File: src/rtl/mem_resp_if_if.sv
// Signal bundle for mem_resp_if: requester command/response channels and backend port.
// A transfer occurs on a rising edge where the valid (iREQ_REQ, oRESP_REQ, oBACK_REQ) is high and its stall (oREQ_LOCK, iRESP_LOCK, iBACK_BUSY) is low; iBACK_VALID cannot be stalled.
interface mem_resp_if_if;
    logic        iREQ_REQ;
    logic        oREQ_LOCK;
    logic [1:0]  iREQ_ORDER;
    logic        iREQ_RW;
    logic [31:0] iREQ_ADDR;
    logic [31:0] iREQ_DATA;
    logic        oRESP_REQ;
    logic        iRESP_LOCK;
    logic [63:0] oRESP_DATA;
    logic        oBACK_REQ;
    logic        oBACK_RW;
    logic        iBACK_BUSY;
    logic [31:0] oBACK_ADDR;
    logic [31:0] oBACK_DATA;
    logic [3:0]  oBACK_MASK;
    logic        iBACK_VALID;
    logic [63:0] iBACK_DATA;
    // Sequencer state: 0 IDLE, 1 ISSUE, 2 WAIT_RD, 3 RETURN.
    logic [1:0]  oDBG_STATE;

    modport slave (
        input  iREQ_REQ, iREQ_ORDER, iREQ_RW, iREQ_ADDR, iREQ_DATA,
        input  iRESP_LOCK, iBACK_BUSY, iBACK_VALID, iBACK_DATA,
        output oREQ_LOCK, oRESP_REQ, oRESP_DATA,
        output oBACK_REQ, oBACK_RW, oBACK_ADDR, oBACK_DATA, oBACK_MASK,
        output oDBG_STATE
    );

    modport master (
        output iREQ_REQ, iREQ_ORDER, iREQ_RW, iREQ_ADDR, iREQ_DATA,
        output iRESP_LOCK, iBACK_BUSY, iBACK_VALID, iBACK_DATA,
        input  oREQ_LOCK, oRESP_REQ, oRESP_DATA,
        input  oBACK_REQ, oBACK_RW, oBACK_ADDR, oBACK_DATA, oBACK_MASK,
        input  oDBG_STATE
    );
endinterface

File: src/rtl/mem_resp_if.sv
// Queued memory request front-end: one backend access at a time, single outstanding read.
// Optional MEM_RESP_IF_BYTE_MASK_EN aligns the backend address to a word and derives byte enables.
module mem_resp_if #(
    parameter int P_QUEUE_DEPTH   = 4,
    parameter int P_QUEUE_DEPTH_N = 2
) (
    input  logic          iCLOCK,
    input  logic          inRESET,
    mem_resp_if_if.slave  bus
);
    typedef enum logic [1:0] {
        ST_IDLE    = 2'd0,
        ST_ISSUE   = 2'd1,
        ST_WAIT_RD = 2'd2,
        ST_RETURN  = 2'd3
    } state_t;

    typedef struct packed {
        logic [1:0]  order;
        logic        rw;
        logic [31:0] addr;
        logic [31:0] data;
    } cmd_t;

    localparam logic [P_QUEUE_DEPTH_N:0]   LP_FULL     = (P_QUEUE_DEPTH_N+1)'(P_QUEUE_DEPTH);
    localparam logic [P_QUEUE_DEPTH_N-1:0] LP_LAST_PTR = P_QUEUE_DEPTH_N'(P_QUEUE_DEPTH - 1);

    cmd_t                       queue_q [P_QUEUE_DEPTH];
    logic [P_QUEUE_DEPTH_N-1:0] wr_ptr_q, wr_ptr_d;
    logic [P_QUEUE_DEPTH_N-1:0] rd_ptr_q, rd_ptr_d;
    logic [P_QUEUE_DEPTH_N:0]   count_q, count_d;

    state_t      state_q;
    logic        back_req_q;
    logic        back_rw_q;
    logic [31:0] back_addr_q;
    logic [31:0] back_data_q;
    logic [3:0]  back_mask_q;
    logic        resp_req_q;
    logic [63:0] resp_data_q;

    logic        req_lock;
    logic        push;
    logic        pop;
    cmd_t        head;
    cmd_t        in_cmd;
    logic [31:0] head_addr;
    logic [3:0]  head_mask;

    assign req_lock = (count_q == LP_FULL);
    assign push     = bus.iREQ_REQ && !req_lock;
    // The head leaves the queue on the cycle the backend takes it.
    assign pop      = (state_q == ST_ISSUE) && !bus.iBACK_BUSY;
    assign head     = queue_q[rd_ptr_q];
    assign in_cmd   = '{order: bus.iREQ_ORDER, rw: bus.iREQ_RW,
                        addr: bus.iREQ_ADDR, data: bus.iREQ_DATA};

    always_comb begin
        head_addr = head.addr;
        head_mask = 4'b1111;
`ifdef MEM_RESP_IF_BYTE_MASK_EN
        head_addr = {head.addr[31:2], 2'b00};
        case (head.order)
            2'd0:    head_mask = 4'b0001 << head.addr[1:0];
            2'd1:    head_mask = head.addr[1] ? 4'b1100 : 4'b0011;
            default: head_mask = 4'b1111;
        endcase
`endif
    end

    always_comb begin
        wr_ptr_d = wr_ptr_q;
        rd_ptr_d = rd_ptr_q;
        count_d  = count_q;
        if (push) wr_ptr_d = (wr_ptr_q == LP_LAST_PTR) ? '0 : wr_ptr_q + 1'b1;
        if (pop)  rd_ptr_d = (rd_ptr_q == LP_LAST_PTR) ? '0 : rd_ptr_q + 1'b1;
        if (push && !pop)      count_d = count_q + 1'b1;
        else if (!push && pop) count_d = count_q - 1'b1;
    end

    always_ff @(posedge iCLOCK or negedge inRESET) begin
        if (!inRESET) begin
            wr_ptr_q <= '0;
            rd_ptr_q <= '0;
            count_q  <= '0;
        end else begin
            wr_ptr_q <= wr_ptr_d;
            rd_ptr_q <= rd_ptr_d;
            count_q  <= count_d;
        end
    end

    // Entry storage needs no reset: occupancy is tracked by count_q alone.
    always_ff @(posedge iCLOCK) begin
        if (push) queue_q[wr_ptr_q] <= in_cmd;
    end

    always_ff @(posedge iCLOCK or negedge inRESET) begin
        if (!inRESET) begin
            state_q     <= ST_IDLE;
            back_req_q  <= 1'b0;
            back_rw_q   <= 1'b0;
            back_addr_q <= '0;
            back_data_q <= '0;
            back_mask_q <= '0;
            resp_req_q  <= 1'b0;
            resp_data_q <= '0;
        end else begin
            case (state_q)
                ST_IDLE: begin
                    // Backend fields are captured once here so they stay frozen while busy.
                    if (count_q != '0) begin
                        state_q     <= ST_ISSUE;
                        back_req_q  <= 1'b1;
                        back_rw_q   <= head.rw;
                        back_addr_q <= head_addr;
                        back_data_q <= head.data;
                        back_mask_q <= head_mask;
                    end
                end
                ST_ISSUE: begin
                    if (!bus.iBACK_BUSY) begin
                        back_req_q <= 1'b0;
                        state_q    <= back_rw_q ? ST_IDLE : ST_WAIT_RD;
                    end
                end
                ST_WAIT_RD: begin
                    if (bus.iBACK_VALID) begin
                        resp_data_q <= bus.iBACK_DATA;
                        resp_req_q  <= 1'b1;
                        state_q     <= ST_RETURN;
                    end
                end
                ST_RETURN: begin
                    if (!bus.iRESP_LOCK) begin
                        resp_req_q <= 1'b0;
                        state_q    <= ST_IDLE;
                    end
                end
                default: state_q <= ST_IDLE;
            endcase
        end
    end

    assign bus.oREQ_LOCK  = req_lock;
    assign bus.oRESP_REQ  = resp_req_q;
    assign bus.oRESP_DATA = resp_data_q;
    assign bus.oBACK_REQ  = back_req_q;
    assign bus.oBACK_RW   = back_rw_q;
    assign bus.oBACK_ADDR = back_addr_q;
    assign bus.oBACK_DATA = back_data_q;
    assign bus.oBACK_MASK = back_mask_q;
    assign bus.oDBG_STATE = state_q;
endmodule

File: src/flat_wrapper.sv
// flat-port wrapper written by rule: the top's interface ports become plain ports
module mem_resp_if_flat 
#(
    parameter int P_QUEUE_DEPTH   = 4,
    parameter int P_QUEUE_DEPTH_N = 2
)
  (iCLOCK, inRESET, bus_iREQ_REQ, bus_iREQ_ORDER, bus_iREQ_RW, bus_iREQ_ADDR, bus_iREQ_DATA, bus_iRESP_LOCK, bus_iBACK_BUSY, bus_iBACK_VALID, bus_iBACK_DATA, bus_oREQ_LOCK, bus_oRESP_REQ, bus_oRESP_DATA, bus_oBACK_REQ, bus_oBACK_RW, bus_oBACK_ADDR, bus_oBACK_DATA, bus_oBACK_MASK, bus_oDBG_STATE);
  mem_resp_if_if bus_i ();
  input  logic iCLOCK;
  input  logic inRESET;
  input wire logic [$bits(bus_i.iREQ_REQ)-1:0] bus_iREQ_REQ;
  input wire logic [$bits(bus_i.iREQ_ORDER)-1:0] bus_iREQ_ORDER;
  input wire logic [$bits(bus_i.iREQ_RW)-1:0] bus_iREQ_RW;
  input wire logic [$bits(bus_i.iREQ_ADDR)-1:0] bus_iREQ_ADDR;
  input wire logic [$bits(bus_i.iREQ_DATA)-1:0] bus_iREQ_DATA;
  input wire logic [$bits(bus_i.iRESP_LOCK)-1:0] bus_iRESP_LOCK;
  input wire logic [$bits(bus_i.iBACK_BUSY)-1:0] bus_iBACK_BUSY;
  input wire logic [$bits(bus_i.iBACK_VALID)-1:0] bus_iBACK_VALID;
  input wire logic [$bits(bus_i.iBACK_DATA)-1:0] bus_iBACK_DATA;
  output wire logic [$bits(bus_i.oREQ_LOCK)-1:0] bus_oREQ_LOCK;
  output wire logic [$bits(bus_i.oRESP_REQ)-1:0] bus_oRESP_REQ;
  output wire logic [$bits(bus_i.oRESP_DATA)-1:0] bus_oRESP_DATA;
  output wire logic [$bits(bus_i.oBACK_REQ)-1:0] bus_oBACK_REQ;
  output wire logic [$bits(bus_i.oBACK_RW)-1:0] bus_oBACK_RW;
  output wire logic [$bits(bus_i.oBACK_ADDR)-1:0] bus_oBACK_ADDR;
  output wire logic [$bits(bus_i.oBACK_DATA)-1:0] bus_oBACK_DATA;
  output wire logic [$bits(bus_i.oBACK_MASK)-1:0] bus_oBACK_MASK;
  output wire logic [$bits(bus_i.oDBG_STATE)-1:0] bus_oDBG_STATE;
  assign bus_i.iREQ_REQ = bus_iREQ_REQ;
  assign bus_i.iREQ_ORDER = bus_iREQ_ORDER;
  assign bus_i.iREQ_RW = bus_iREQ_RW;
  assign bus_i.iREQ_ADDR = bus_iREQ_ADDR;
  assign bus_i.iREQ_DATA = bus_iREQ_DATA;
  assign bus_i.iRESP_LOCK = bus_iRESP_LOCK;
  assign bus_i.iBACK_BUSY = bus_iBACK_BUSY;
  assign bus_i.iBACK_VALID = bus_iBACK_VALID;
  assign bus_i.iBACK_DATA = bus_iBACK_DATA;
  assign bus_oREQ_LOCK = bus_i.oREQ_LOCK;
  assign bus_oRESP_REQ = bus_i.oRESP_REQ;
  assign bus_oRESP_DATA = bus_i.oRESP_DATA;
  assign bus_oBACK_REQ = bus_i.oBACK_REQ;
  assign bus_oBACK_RW = bus_i.oBACK_RW;
  assign bus_oBACK_ADDR = bus_i.oBACK_ADDR;
  assign bus_oBACK_DATA = bus_i.oBACK_DATA;
  assign bus_oBACK_MASK = bus_i.oBACK_MASK;
  assign bus_oDBG_STATE = bus_i.oDBG_STATE;
  mem_resp_if #(.P_QUEUE_DEPTH(P_QUEUE_DEPTH), .P_QUEUE_DEPTH_N(P_QUEUE_DEPTH_N)) u_core (.iCLOCK(iCLOCK), .inRESET(inRESET), .bus(bus_i));
endmodule
File: config.mk
export PLATFORM = asap7
export DESIGN_NAME = mem_resp_if_flat
export DESIGN_NICKNAME = d
export VERILOG_FILES = /design/src/rtl/mem_resp_if_if.sv /design/src/rtl/mem_resp_if.sv /design/src/flat_wrapper.sv
export SDC_FILE = /design/constraint.sdc
export NUM_CORES = 1
export LEC_CHECK = 0
export BUFFER_PORTS_ARGS = -buffer_cell BUFx4_ASAP7_75t_R
export CELL_PAD_IN_SITES_DETAIL_PLACEMENT = 1
export CELL_PAD_IN_SITES_GLOBAL_PLACEMENT = 1
export CORE_ASPECT_RATIO = 1.2
export CORE_MARGIN = 0.75
export CORE_UTILIZATION = 46
export CORNER = BC
export CTS_BUF_LIST = BUFx16f_ASAP7_75t_R
export DETAILED_ROUTE_END_ITERATION = 8
export PLACE_DENSITY = 0.93
export RECOVER_POWER = 25
export SYNTH_ARGS = -nofsm -noshare
export SYNTH_HDL_FRONTEND = slang
export SYNTH_SLANG_ARGS = --single-unit
File: constraint.sdc
# times in ps, capacitances in fF
create_clock -name iCLOCK -period 310 [get_ports iCLOCK]
set_clock_uncertainty 15 [all_clocks]
set_input_delay 31 -clock iCLOCK [delete_from_list [all_inputs] [get_ports iCLOCK]]
set_output_delay 31 -clock iCLOCK [all_outputs]
set_load 10 [all_outputs]
# Word level (Yosys, flattened, before mapping)
# Memories as Yosys holds them, arrays and structs flattened. A register that Yosys moved wholly into a read port is not among the register bits.
# Index checks and enable logic that the tools add are counted.
dict set report totals {
  regBits 76
  ramBits 268
  input_bits 137
  out_inout_bits 138
  memories 1
}
# name depth word_bits read_ports rd_ports_with_merged_regs write_ports line
set memory_table {}
lappend memory_table {u_core.queue_q 4 67 1 1 1 mem_resp_if.sv:28} ;# cmd_t queue_q [P_QUEUE_DEPTH];
dict set report op_classes {
  n_addsub 4
  n_eq_ne 10
  muxes 18
  n_reduce_logical 19
}
# operator n
set ops {}
lappend ops {{2-bit two-way mux} 7}
lappend ops {{2-bit == test (second input constant)} 4}
lappend ops {{2-bit case mux with 4 select lines} 1}
lappend ops {{1-bit two-way mux} 6}
lappend ops {{3-bit two-way mux} 2}
lappend ops {{2-bit != test (second input constant)} 3}
lappend ops {{3-bit AND reduction} 2}
lappend ops {{2-bit nonzero test} 3}
lappend ops {{1-bit zero test} 5}
lappend ops {{2-bit by 1-bit adder with 2-bit output (second input constant)} 2}
lappend ops {{1-bit logical AND} 4}
lappend ops {{1-bit case mux with 2 select lines} 2}
lappend ops {{2-bit AND reduction} 2}
lappend ops {{4-bit AND reduction} 1}
lappend ops {{3-bit by 1-bit adder with 3-bit output (second input constant)} 1}
lappend ops {{3-bit == test (second input constant)} 1}
lappend ops {{3-bit nonzero test} 1}
lappend ops {{3-bit by 1-bit subtractor with 3-bit output (second input constant)} 1}
lappend ops {{2-bit by 1-bit == test with 1-bit output (second input constant)} 1}
lappend ops {{2-bit zero test} 1}
lappend ops {{2-bit by 1-bit != test with 1-bit output (second input constant)} 1}

# Longest topological paths before layout
# Gate-level depths: netlist of run 1.
dict set report logic_depth {
  word_depth 7
  ltp_mapped 9
  depth_no_buf 8
}

# Least setup slack after synthesis of run 1
# OpenSTA, ideal clock, no wires.
dict set report synth_path {
  path_kind {register -> register}
  from {register u_core.count_q[0]}
  to {register u_core.count_q[2]}
  t_arrival_ps 199.7
  t_required_ps 280.3
  slack_ps 80.7
  path_stages_with_launch 9
  n_path_buf 0
  period_less_slack_ps 229.3
  cell_sequence {DFFASRHQNx1 -> NAND2x2 -> OA21x2 -> AND2x2 -> FAx1 -> INVx1 -> AND3x1 -> AO32x1 -> XNOR2x2}
}
dict set report synth_via {
  elab_chain_len 6
}
# element line
set synth_rtl {}
lappend synth_rtl {{start, declared} mem_resp_if.sv:31} ;# logic [P_QUEUE_DEPTH_N:0] count_q, count_d;
lappend synth_rtl {{start signal, assigned} mem_resp_if.sv:89} ;# count_q <= count_d;
lappend synth_rtl {{parallel branches: the longest is 6 deep, another holds 3-bit by 1-bit subtractor with 3-bit output} -}
# Parallel ways; which one is timed is not known. The select of a mux whose other input is x is not followed.
# A chain may end at the register's enable or synchronous reset.

# Final worst setup path of run 1
dict set report layout_path {
  from {register u_core.count_q[1]}
  to {memory u_core.queue_q[2][54] in the netlist's numbering}
}
dict set report layout_via {
  elab_chain_len 5
}
# element line
set layout_rtl {}
lappend layout_rtl {{3-bit == test} mem_resp_if.sv:50} ;# assign req_lock = (count_q == LP_FULL);
lappend layout_rtl {{1-bit zero test} mem_resp_if.sv:51} ;# assign push = bus.iREQ_REQ && !req_lock;
lappend layout_rtl {{1-bit logical AND} mem_resp_if.sv:51}
lappend layout_rtl {{1-bit two-way mux} mem_resp_if.sv:95} ;# if (push) queue_q[wr_ptr_q] <= in_cmd;
lappend layout_rtl {{1-bit two-way mux (not written as such)} mem_resp_if.sv:95}
lappend layout_rtl {{end, declared} mem_resp_if.sv:28}
# No other way between the ends.

==> impl_metrics.ini, run 1 <==
[status]
status = complete, no violations

[global_route]
grt_max_degree = 77
grt_usage_pct = 14.33
overflow = 0
grt_pass1_wl_mm = 11.70
grt_pass1_vias = 20650

[cts]
cts_made_buffers = 21
cts_setup_buffers = 0
clk_latency_ps = 60
cts_sinks = 401
cts_tree = done
h-tree-depth = 1
post_cts_resized = 0
cts_buffer_depth = 3
clockRootBuffer = BUFx16f
cts_hold_buffers = 439
clk_pin_slew_ps = 17

[route]
wl_m4_um = 852
vias = 21060
highest_layer = M5
drt-total-wl_mm = 7.692
drcViolationCount = 0
routedWlPerCell_um = 2.612
drtPass1Iterations = 4
drtAntennaViolNets = 0
vias_per_cell = 7.150
wl_m2_mm = 2.616
wl_m3_mm = 4.048
drt_iter0_markers = 391

[final_layout]
nNetsFinal = 2877
area_delta_synth_final_pct = 27.41
n_antenna_cell = 0
final_layout_size_suffix_gt1_share_pct = 38.21
fillers = 4083

[pwr]
seqPwrFrac_pct = 35.0
peakVddDrop_mv = 16.52
power.switching_mw = 5.226
totalPowerFinal_mw = 12.74
p_leak_nw = 181.5
internal_power_mw = 7.518
pwr-share-clk_pct = 10.7
p_per_area_mw_per_mm2 = 38460
p_comb_share_pct = 54.3
swShare_pct = 41.01

[timing]
tns_ps = 0
min_period_ps = 281.4
slew_viol_final = 0
tightest_slew_ps = 211.5
maxSlewHeadroom_pct = 33.92
fmax_mhz = 3553
fin_crit_sh_pct = 90.78
finalHoldViolations = 0
rsz0062_at_grt = false
setup-violations-final = 0

[yosys]
syn_area_um2 = 260.1
avgSynthCellArea_um2 = 0.1318
yosysWarnings = 1
ys_ff_latch = 401
syn_inst = 1974
yosysSeqAreaShare_pct = 49.70
ys_types = 30

[floorplanning]
die_x_um = 23.21
initial_core_util_pct = 46.34
die_h_um = 27.55
core_area_um2 = 561.3
dieArea_um2 = 639.3
ioPinCount = 275
core.rowCount = 96

[worst_hold_path]
hp-class = in -> reg

[placement]
dp_hpwl_mm = 4.029
port-buffer-count = 272
gp_congestion = 0.5324

[setup_path]
crit_slowest_cell = DFFASRHQNx1
crit_chain = NAND2x1, OA211x2, NAND2x2, BUFx6f, AO21x1
crit_arrival_ps = 316
worstSetupPathType = reg -> reg
cp.required_ps = 344
start_kind = flop
crit_fanout = 35
max_stage_delay_ps = 55
crit_path_end_kind = flop

[flow_run]
drv.max_cap_violation_count = 0
## per-layer routing
metal  vias to the layer above  track usage [%]
M1                        7711                -
M2                       11730            31.68
M3                        1442            32.24
M4                         178            3.012
M5                           0            2.231
M6                           0                0
M7                           -                0
## path summary, 6_finish.rpt
check                      cells past startpoint  slack (ps)                        to                      from
max                                            5          29     u_core.queue_q[2][54]         u_core.count_q[1]
max reg2reg                                    5          29     u_core.queue_q[2][54]         u_core.count_q[1]
min reg2reg                                    1          23  u_core.bus.oBACK_MASK[0]  u_core.bus.oBACK_MASK[0]
min in group asynchronous                      5          22  u_core.bus.oRESP_DATA[9]                   inRESET
min                                            4           3     u_core.queue_q[1][50]         bus_iREQ_ADDR[18]
max in group asynchronous                      5         186  u_core.bus.oBACK_DATA[6]                   inRESET
## synthesized netlist by cell type, drive strengths merged
cell / number / area [µm²]
OR3: 70 / 6.124
NOR2: 197 / 17.23
OA21: 68 / 6.940
AND4: 1 / 0.1021
FA: 1 / 0.2041
NOR3: 1 / 0.1604
NAND2: 134 / 11.78
INV: 335 / 14.70
DFFASRHQN: 141 / 53.45
OA211: 135 / 15.75
BUF: 151 / 12.83
TIEHI: 1 / 0.04374
DFFHQN: 260 / 75.82
AND2: 5 / 0.4374
AO32: 1 / 0.1166
AND3: 69 / 6.051
AOI21: 66 / 7.698
XNOR2: 7 / 1.123
OAI21: 1 / 0.1166
OR2: 2 / 0.1750
AO21: 328 / 29.25
## cells by family after synthesis
family,share of synthesized area [%]
adders and majority gates,0.07848
buffers and inverters,10.58
AOI/OAI and AO/OA,23.02
and+or+nand+nor,16.17
other,0.01682
xor gates and xnor gates,0.4316
DFF,49.70
## sequential cells by signal (all words and copies together) (netlist names)
register and flops:
u_core.count_q 3, u_core.bus.oBACK_MASK 1, u_core.queue_q 260, u_core.bus.oBACK_DATA 32
u_core.bus.oBACK_RW 1, u_core.bus.oBACK_ADDR 32, u_core.bus.oBACK_REQ 1, u_core.bus.oRESP_REQ 1
u_core.bus.oDBG_STATE 2, u_core.wr_ptr_q 2, u_core.bus.oRESP_DATA 64, u_core.rd_ptr_q 2
## worst max-delay path, delay by kind of cell (launching register included)
| family | cells | cell delay (ps) |
|---|---|---|
| AO/OA/AOI/OAI | 2 | 78 |
| buffers and inverters | 1 | 28 |
| flip-flops | 1 | 55 |
| AND/OR/NAND/NOR | 2 | 66 |
## cell type report
cell class	count	area (µm²)	area share [%]
tie cells	141	6.167	1.861
clock inverters	16	1.473	0.4444
multi-input cells	1086	103.5	31.24
repair buffers	753	63.93	19.29
clock buffers	21	6.736	2.033
well taps	192	5.599	1.689
inverters	335	14.70	4.435
flip-flops and latches	401	129.3	39.01
## through the flow
stage	instance area (µm²)	std cells	worst slack [ps]	utilization (%)	hold slack, ps
6_report	331.4	2945	28.57	59.04	3.350
5_1_grt	331.4	2945	28.35	59.04	1.184
3_5_place_dp	291.9	2467	52.52	52.01	22.28
4_1_cts	332.1	2943	52.36	59.18	0.01309
2_1_floorplan	266.2	2114	80.66	-	-0.9035
3_3_place_gp	291.9	2467	53.16	52.01	22.46
## power groups by stage
stage	combinational (mW)	sequential (mW)	clock, mW
final	6.92	4.46	1.37
after global routing	7.17	4.51	1.42
after CTS	6.83	4.43	1.36
after detailed placement	6.34	4.48	0
after global placement	6.24	4.45	0
after floorplan	5.34	4.39	0
## placed cells by master, fill, tap and decap left out, drive strengths merged
cell type and n:
AND4 1, XNOR2 7, TIEHI 141, DFFHQN 260, AO21 328, INV 350, CKINVDC 1, BUF 774
AND3 69, NOR3 1, FA 1, OA21 68, NAND2 134, OR3 70, OR2 2, DFFASRHQN 141
AOI21 66, OA211 135, AND2 5, NOR2 197, OAI21 1, AO32 1
(Power assumes the default switching activity.)
==> inputs of run 2 (changes only) <==
- CORE_ASPECT_RATIO: 1.2 -> unset
- CORE_UTILIZATION: 46 -> 42
- MAX_ROUTING_LAYER: unset -> M5
- PLACE_DENSITY: 0.93 -> 0.9
- clock period: 310 -> 250 ps (I/O delays scaled with it)
==> impl_metrics.ini, run 2 (same netlist as run 1, synthesis figures left out) <==
[pwr]
peakVddDrop_mv = 11.80
p_per_area_mw_per_mm2 = 47670
seqPwrFrac_pct = 33.9
p_leak_nw = 189.1
pwr-share-clk_pct = 12.0
swShare_pct = 40.42
internal_power_mw = 9.681
power.switching_mw = 6.567
p_comb_share_pct = 54.1
totalPowerFinal_mw = 16.25

[final_layout]
final_cell_area_um2 = 340.8
final_cell_mix = BUFx2, INVx1, AO21x1, DFFHQNx1, BUFx4
fillers = 4290
area_delta_synth_final_pct = 31.04
largest_register_ffs = 260
nNetsFinal = 2968
final_layout_size_suffix_gt1_share_pct = 40.11
final_common_cell = BUFx2
n_antenna_cell = 0
top_register = u_core.queue_q

[route]
drtPass1Iterations = 5
drt_iter0_markers = 533
routedWlPerCell_um = 2.585
drcViolationCount = 0
wl_m2_mm = 2.695
vias_per_cell = 7.040
wl_m4_um = 715
vias = 21320
drt-total-wl_mm = 7.831
wl_m3_mm = 4.141
drtAntennaViolNets = 0

[timing]
rsz0062_at_grt = false
tightest_slew_ps = 206.6
slew_viol_final = 0
maxSlewHeadroom_pct = 35.44
tns_ps = 0
min_period_ps = 245.4
fmax_mhz = 4075
fin_crit_sh_pct = 98.15
finalHoldViolations = 0
setup-violations-final = 0

[floorplanning]
core_area_um2 = 610.3
core.rowCount = 91
die_x_um = 26.39
initial_core_util_pct = 42.62
dieArea_um2 = 696.2
ioPinCount = 275
die_h_um = 26.39

[flow_run]
drv.max_cap_violation_count = 0

[placement]
gp_congestion = 0.5807
port-buffer-count = 272
dp_hpwl_mm = 4.019
placed_area_um2 = 293.5

[cts]
cts_buffer_depth = 3
clk_latency_ps = 61
clockRootBuffer = BUFx16f
clk_pin_slew_ps = 21
cts_sinks = 401
cts_made_buffers = 23
cts_tree = done
h-tree-depth = 1

[worst_hold_path]
hold-path-cell-count = 5
hp-class = in -> reg

[setup_path]
cp.required_ps = 292
crit_fanout = 70
crit_path_end_kind = flop
crit_chain = NAND2x1, OA211x2, BUFx24, NOR2x1, AO21x1, BUFx2
crit_arrival_ps = 288
crit_slowest_cell = DFFASRHQNx1
worstSetupPathType = reg -> reg
max_stage_delay_ps = 52
reg2regPathDepth = 6
start_kind = flop

[status]
status = complete, no violations

[global_route]
overflow = 0
grt_pass1_vias = 20870
grt_usage_pct = 17.25
grt_pass1_wl_mm = 11.83
grt_max_degree = 71
==> run 2: changes by cell type in the layout (fill, tap and decap cells not counted), sizes merged <==
| cell | change |
|---|---|
| CKINVDC | +1 |
| INV | -2 |
| BUF | +95 |
==> run 2: metal layers <==
layer	up-vias	track usage, %	part of all wire, %
M1	7897	-	-
M2	11860	28.14	34
M3	1336	30.11	53
M4	229	2.599	9.1
M5	0	3.012	3.6
M6	0	-	0
M7	-	-	0
==> run 2: cell type report <==
class | count | area (µm²) | share of cell area, %
well taps | 182 | 5.307 | 1.557
inverters | 335 | 14.73 | 4.321
clock buffers | 27 | 8.661 | 2.541
clock inverters | 15 | 1.531 | 0.4492
multi-input cells | 1086 | 103.4 | 30.35
tie cells | 141 | 6.167 | 1.810
flip-flops and latches | 401 | 129.3 | 37.93
repair buffers | 842 | 71.72 | 21.04
==> run 2: critical path: cells and delay by family (launching register included) <==
kind	cells	cell delay (ps)
AO/OA/AOI/OAI	2	52
buffers and inverters	2	39
AND/OR/NAND/NOR	2	45
flip-flops	1	52
==> run 2: through the flow <==
| stage | std cells | setup WS [ps] | hold WS [ps] | util, % |
|---|---|---|---|---|
| after CTS | 3013 | 9.058 | -4.191 | 55.77 |
| after detailed placement | 2468 | 14.29 | 23.79 | 48.10 |
| after global routing | 3029 | 3.291 | 0.8494 | 55.84 |
| after global placement | 2468 | 0.2982 | 23.39 | 48.10 |
| final | 3029 | 4.617 | 1.876 | 55.84 |
| after floorplan | 2114 | 20.66 | -6.904 | - |
==> run 2: path summary, 6_finish.rpt <==
kind,startpoint,slack [ps],endpoint
min in group asynchronous,inRESET,11,u_core.bus.oRESP_REQ
min,bus_iBACK_DATA[30],2,u_core.bus.oRESP_DATA[30]
max,u_core.count_q[1],5,u_core.queue_q[0][26]
max reg2reg,u_core.count_q[1],5,u_core.queue_q[0][26]
max in group asynchronous,inRESET,124,u_core.bus.oBACK_DATA[15]
min reg2reg,u_core.bus.oBACK_MASK[0],24,u_core.bus.oBACK_MASK[0]
==> run 2: power groups by stage <==
stage | Combinational (mW) | Clock [mW] | Sequential [mW]
floorplan | 6.62 | 0 | 5.44
global route | 9.09 | 2.02 | 5.57
finish | 8.79 | 1.94 | 5.51
global placement | 7.84 | 0 | 5.51
detailed placement | 7.96 | 0 | 5.55
CTS | 8.61 | 1.94 | 5.48
==> run 2: timing repair <==
item | CTS | global route
hold buffers | 503 | 8
endpoints found under the setup margin | 0 | 24
hold endpoints to repair | 379 | 8
setup buffers | 0 | 8
resized for setup | 0 | 1
==> inputs of run 3 (changes only) <==
- CTS_BUF_LIST: BUFx16f_ASAP7_75t_R -> unset
==> impl_metrics.ini, run 3 (same netlist as run 1, synthesis figures left out) <==
[route]
drcViolationCount = 0
routedWlPerCell_um = 2.686
vias = 22170
drt-total-wl_mm = 8.416
drtPass1Iterations = 4
vias_per_cell = 7.076
drt_iter0_markers = 456
drtAntennaViolNets = 0

[pwr]
p_leak_nw = 195.0
totalPowerFinal_mw = 16.54
peakVddDrop_mv = 12.21
p_per_area_mw_per_mm2 = 47310

[final_layout]
final_cell_mix = BUFx2, INVx1, AO21x1, BUFx4, DFFHQNx1
n_antenna_cell = 0
fin_util_pct = 57.30
final_cell_area_um2 = 349.7
multi_input_area_um2 = 103.6
final_common_cell = BUFx2
nNetsFinal = 3072
final_layout_size_suffix_gt1_share_pct = 42.49
area_delta_synth_final_pct = 34.45
layout.cells.non_filler = 3133
seqCellArea_um2 = 129.3
largest_register_ffs = 260
top_register = u_core.queue_q
fillers = 4421

[global_route]
grt_max_degree = 71
overflow = 0
grt_pass1_wl_mm = 11.75
grt_usage_pct = 17.05
grt_pass1_vias = 20790

[worst_hold_path]
hold-path-cell-count = 5
hold_end = u_core.wr_ptr_q[0]
hold_path.startpoint = bus_iREQ_REQ
hp-class = in -> reg

[placement]
dp_hpwl_mm = 4.019
dp_cells = 2468
port-buffer-count = 272
gp_congestion = 0.5807
placed_area_um2 = 293.5

[setup_path]
reg2regPathDepth = 5
reg2reg_slack_ps = -29
regToRegEndpoint = u_core.queue_q[1][46]
crit_arrival_ps = 326
cp.depth = 5
cp.required_ps = 298
crit_fanout = 49
crit_chain = OA211x2, BUFx6f, AOI21x1, AO21x1, BUFx2
crit_path_end_kind = flop
crit_slowest_cell = DFFASRHQNx1
worstSetupPathType = reg -> reg
cp_num_buf_inv = 2
start_kind = flop
max_stage_delay_ps = 64
timing.rr.start = u_core.count_q[2]
crit_family = compound AO/OA/AOI/OAI gates

[timing]
min_period_ps = 278.6
slew_viol_final = 0
tightest_slew_ps = 247.5
finalHoldViolations = 0
maxSlewHeadroom_pct = 22.64
fin_crit_sh_pct = 111.4
fmax_mhz = 3589
holdWs_ps = 1.099
setup-violations-final = 27
fin_ws_ps = -28.61

[cts]
cts_sinks = 401
cts_buffer_depth = 3
clk_latency_ps = 75
cts_tree = done
cts_made_buffers = 23
clk_pin_slew_ps = 21
h-tree-depth = 1
clockRootBuffer = BUFx8

[status]
status = complete, but fails checks
violations = negative setup slack

[floorplanning]
dieArea_um2 = 696.2
core.rowCount = 91
die_x_um = 26.39
core_area_um2 = 610.3
die_h_um = 26.39
ioPinCount = 275
initial_core_util_pct = 42.62

[flow_run]
drv.max_cap_violation_count = 0
run 3: layout make-up:
type | instances | area share, %
Tie cell | 141 | 1.764
Clock inverter | 5 | 0.2960
Tap cell | 182 | 1.518
Multi-Input combinational cell | 1086 | 29.64
Inverter | 335 | 4.211
Clock buffer | 37 | 2.852
Timing Repair Buffer | 946 | 22.76
Sequential cell | 401 | 36.97
run 3: worst reg2reg max path: cells and delay by family, from the launching register on:
| kind | cells | stage delay, ps |
|---|---|---|
| buffers and inverters | 2 | 33 |
| AOI/OAI and AO/OA | 3 | 157 |
| DFF | 1 | 64 |
run 3: where the power goes:
part	internal, mW	switching [mW]
clock	1.15	0.922
sequential	4.60	0.936
combinational	4.13	4.81
total	9.87	6.67
run 3: through the flow:
stage	setup slack, ps	TNS [ps]
final	-28.61	-366.6
after global routing	-19.43	-128.9
after CTS	10.40	0
after detailed placement	14.29	0
after global placement	0.2982	0
after floorplan	20.66	0
run 3: per-layer routing:
metal  part of all wire (%)  wire (µm)  GRT usage [%]
M2                       33       2806          28.08
M3                       53       4487          30.12
M4                       10        843          2.633
M5                      3.3        279          2.121
M6                        0          0              -
M7                        0          0              -
run 3: worst max path at each step:
stage	startpoint	to	slack, ps
global placement	u_core.rd_ptr_q[1]	u_core.bus.oBACK_ADDR[13]	0.3
detailed placement	u_core.count_q[1]	u_core.count_q[2]	14
global route	u_core.count_q[0]	u_core.queue_q[1][50]	-19
finish	u_core.count_q[2]	u_core.queue_q[1][46]	-29
floorplan	u_core.count_q[0]	u_core.count_q[2]	21
CTS	u_core.count_q[1]	bus_oREQ_LOCK	10
run 3: timing repair:
item                                    in CTS  in global routing
endpoints found under the setup margin       1                  5
hold buffers                               504                110
setup buffers                                1                  7
resized for setup                            0                  1
endpoints found under the hold margin      426                102
pin swaps                                    0                  3
gates cloned                                 0                  1
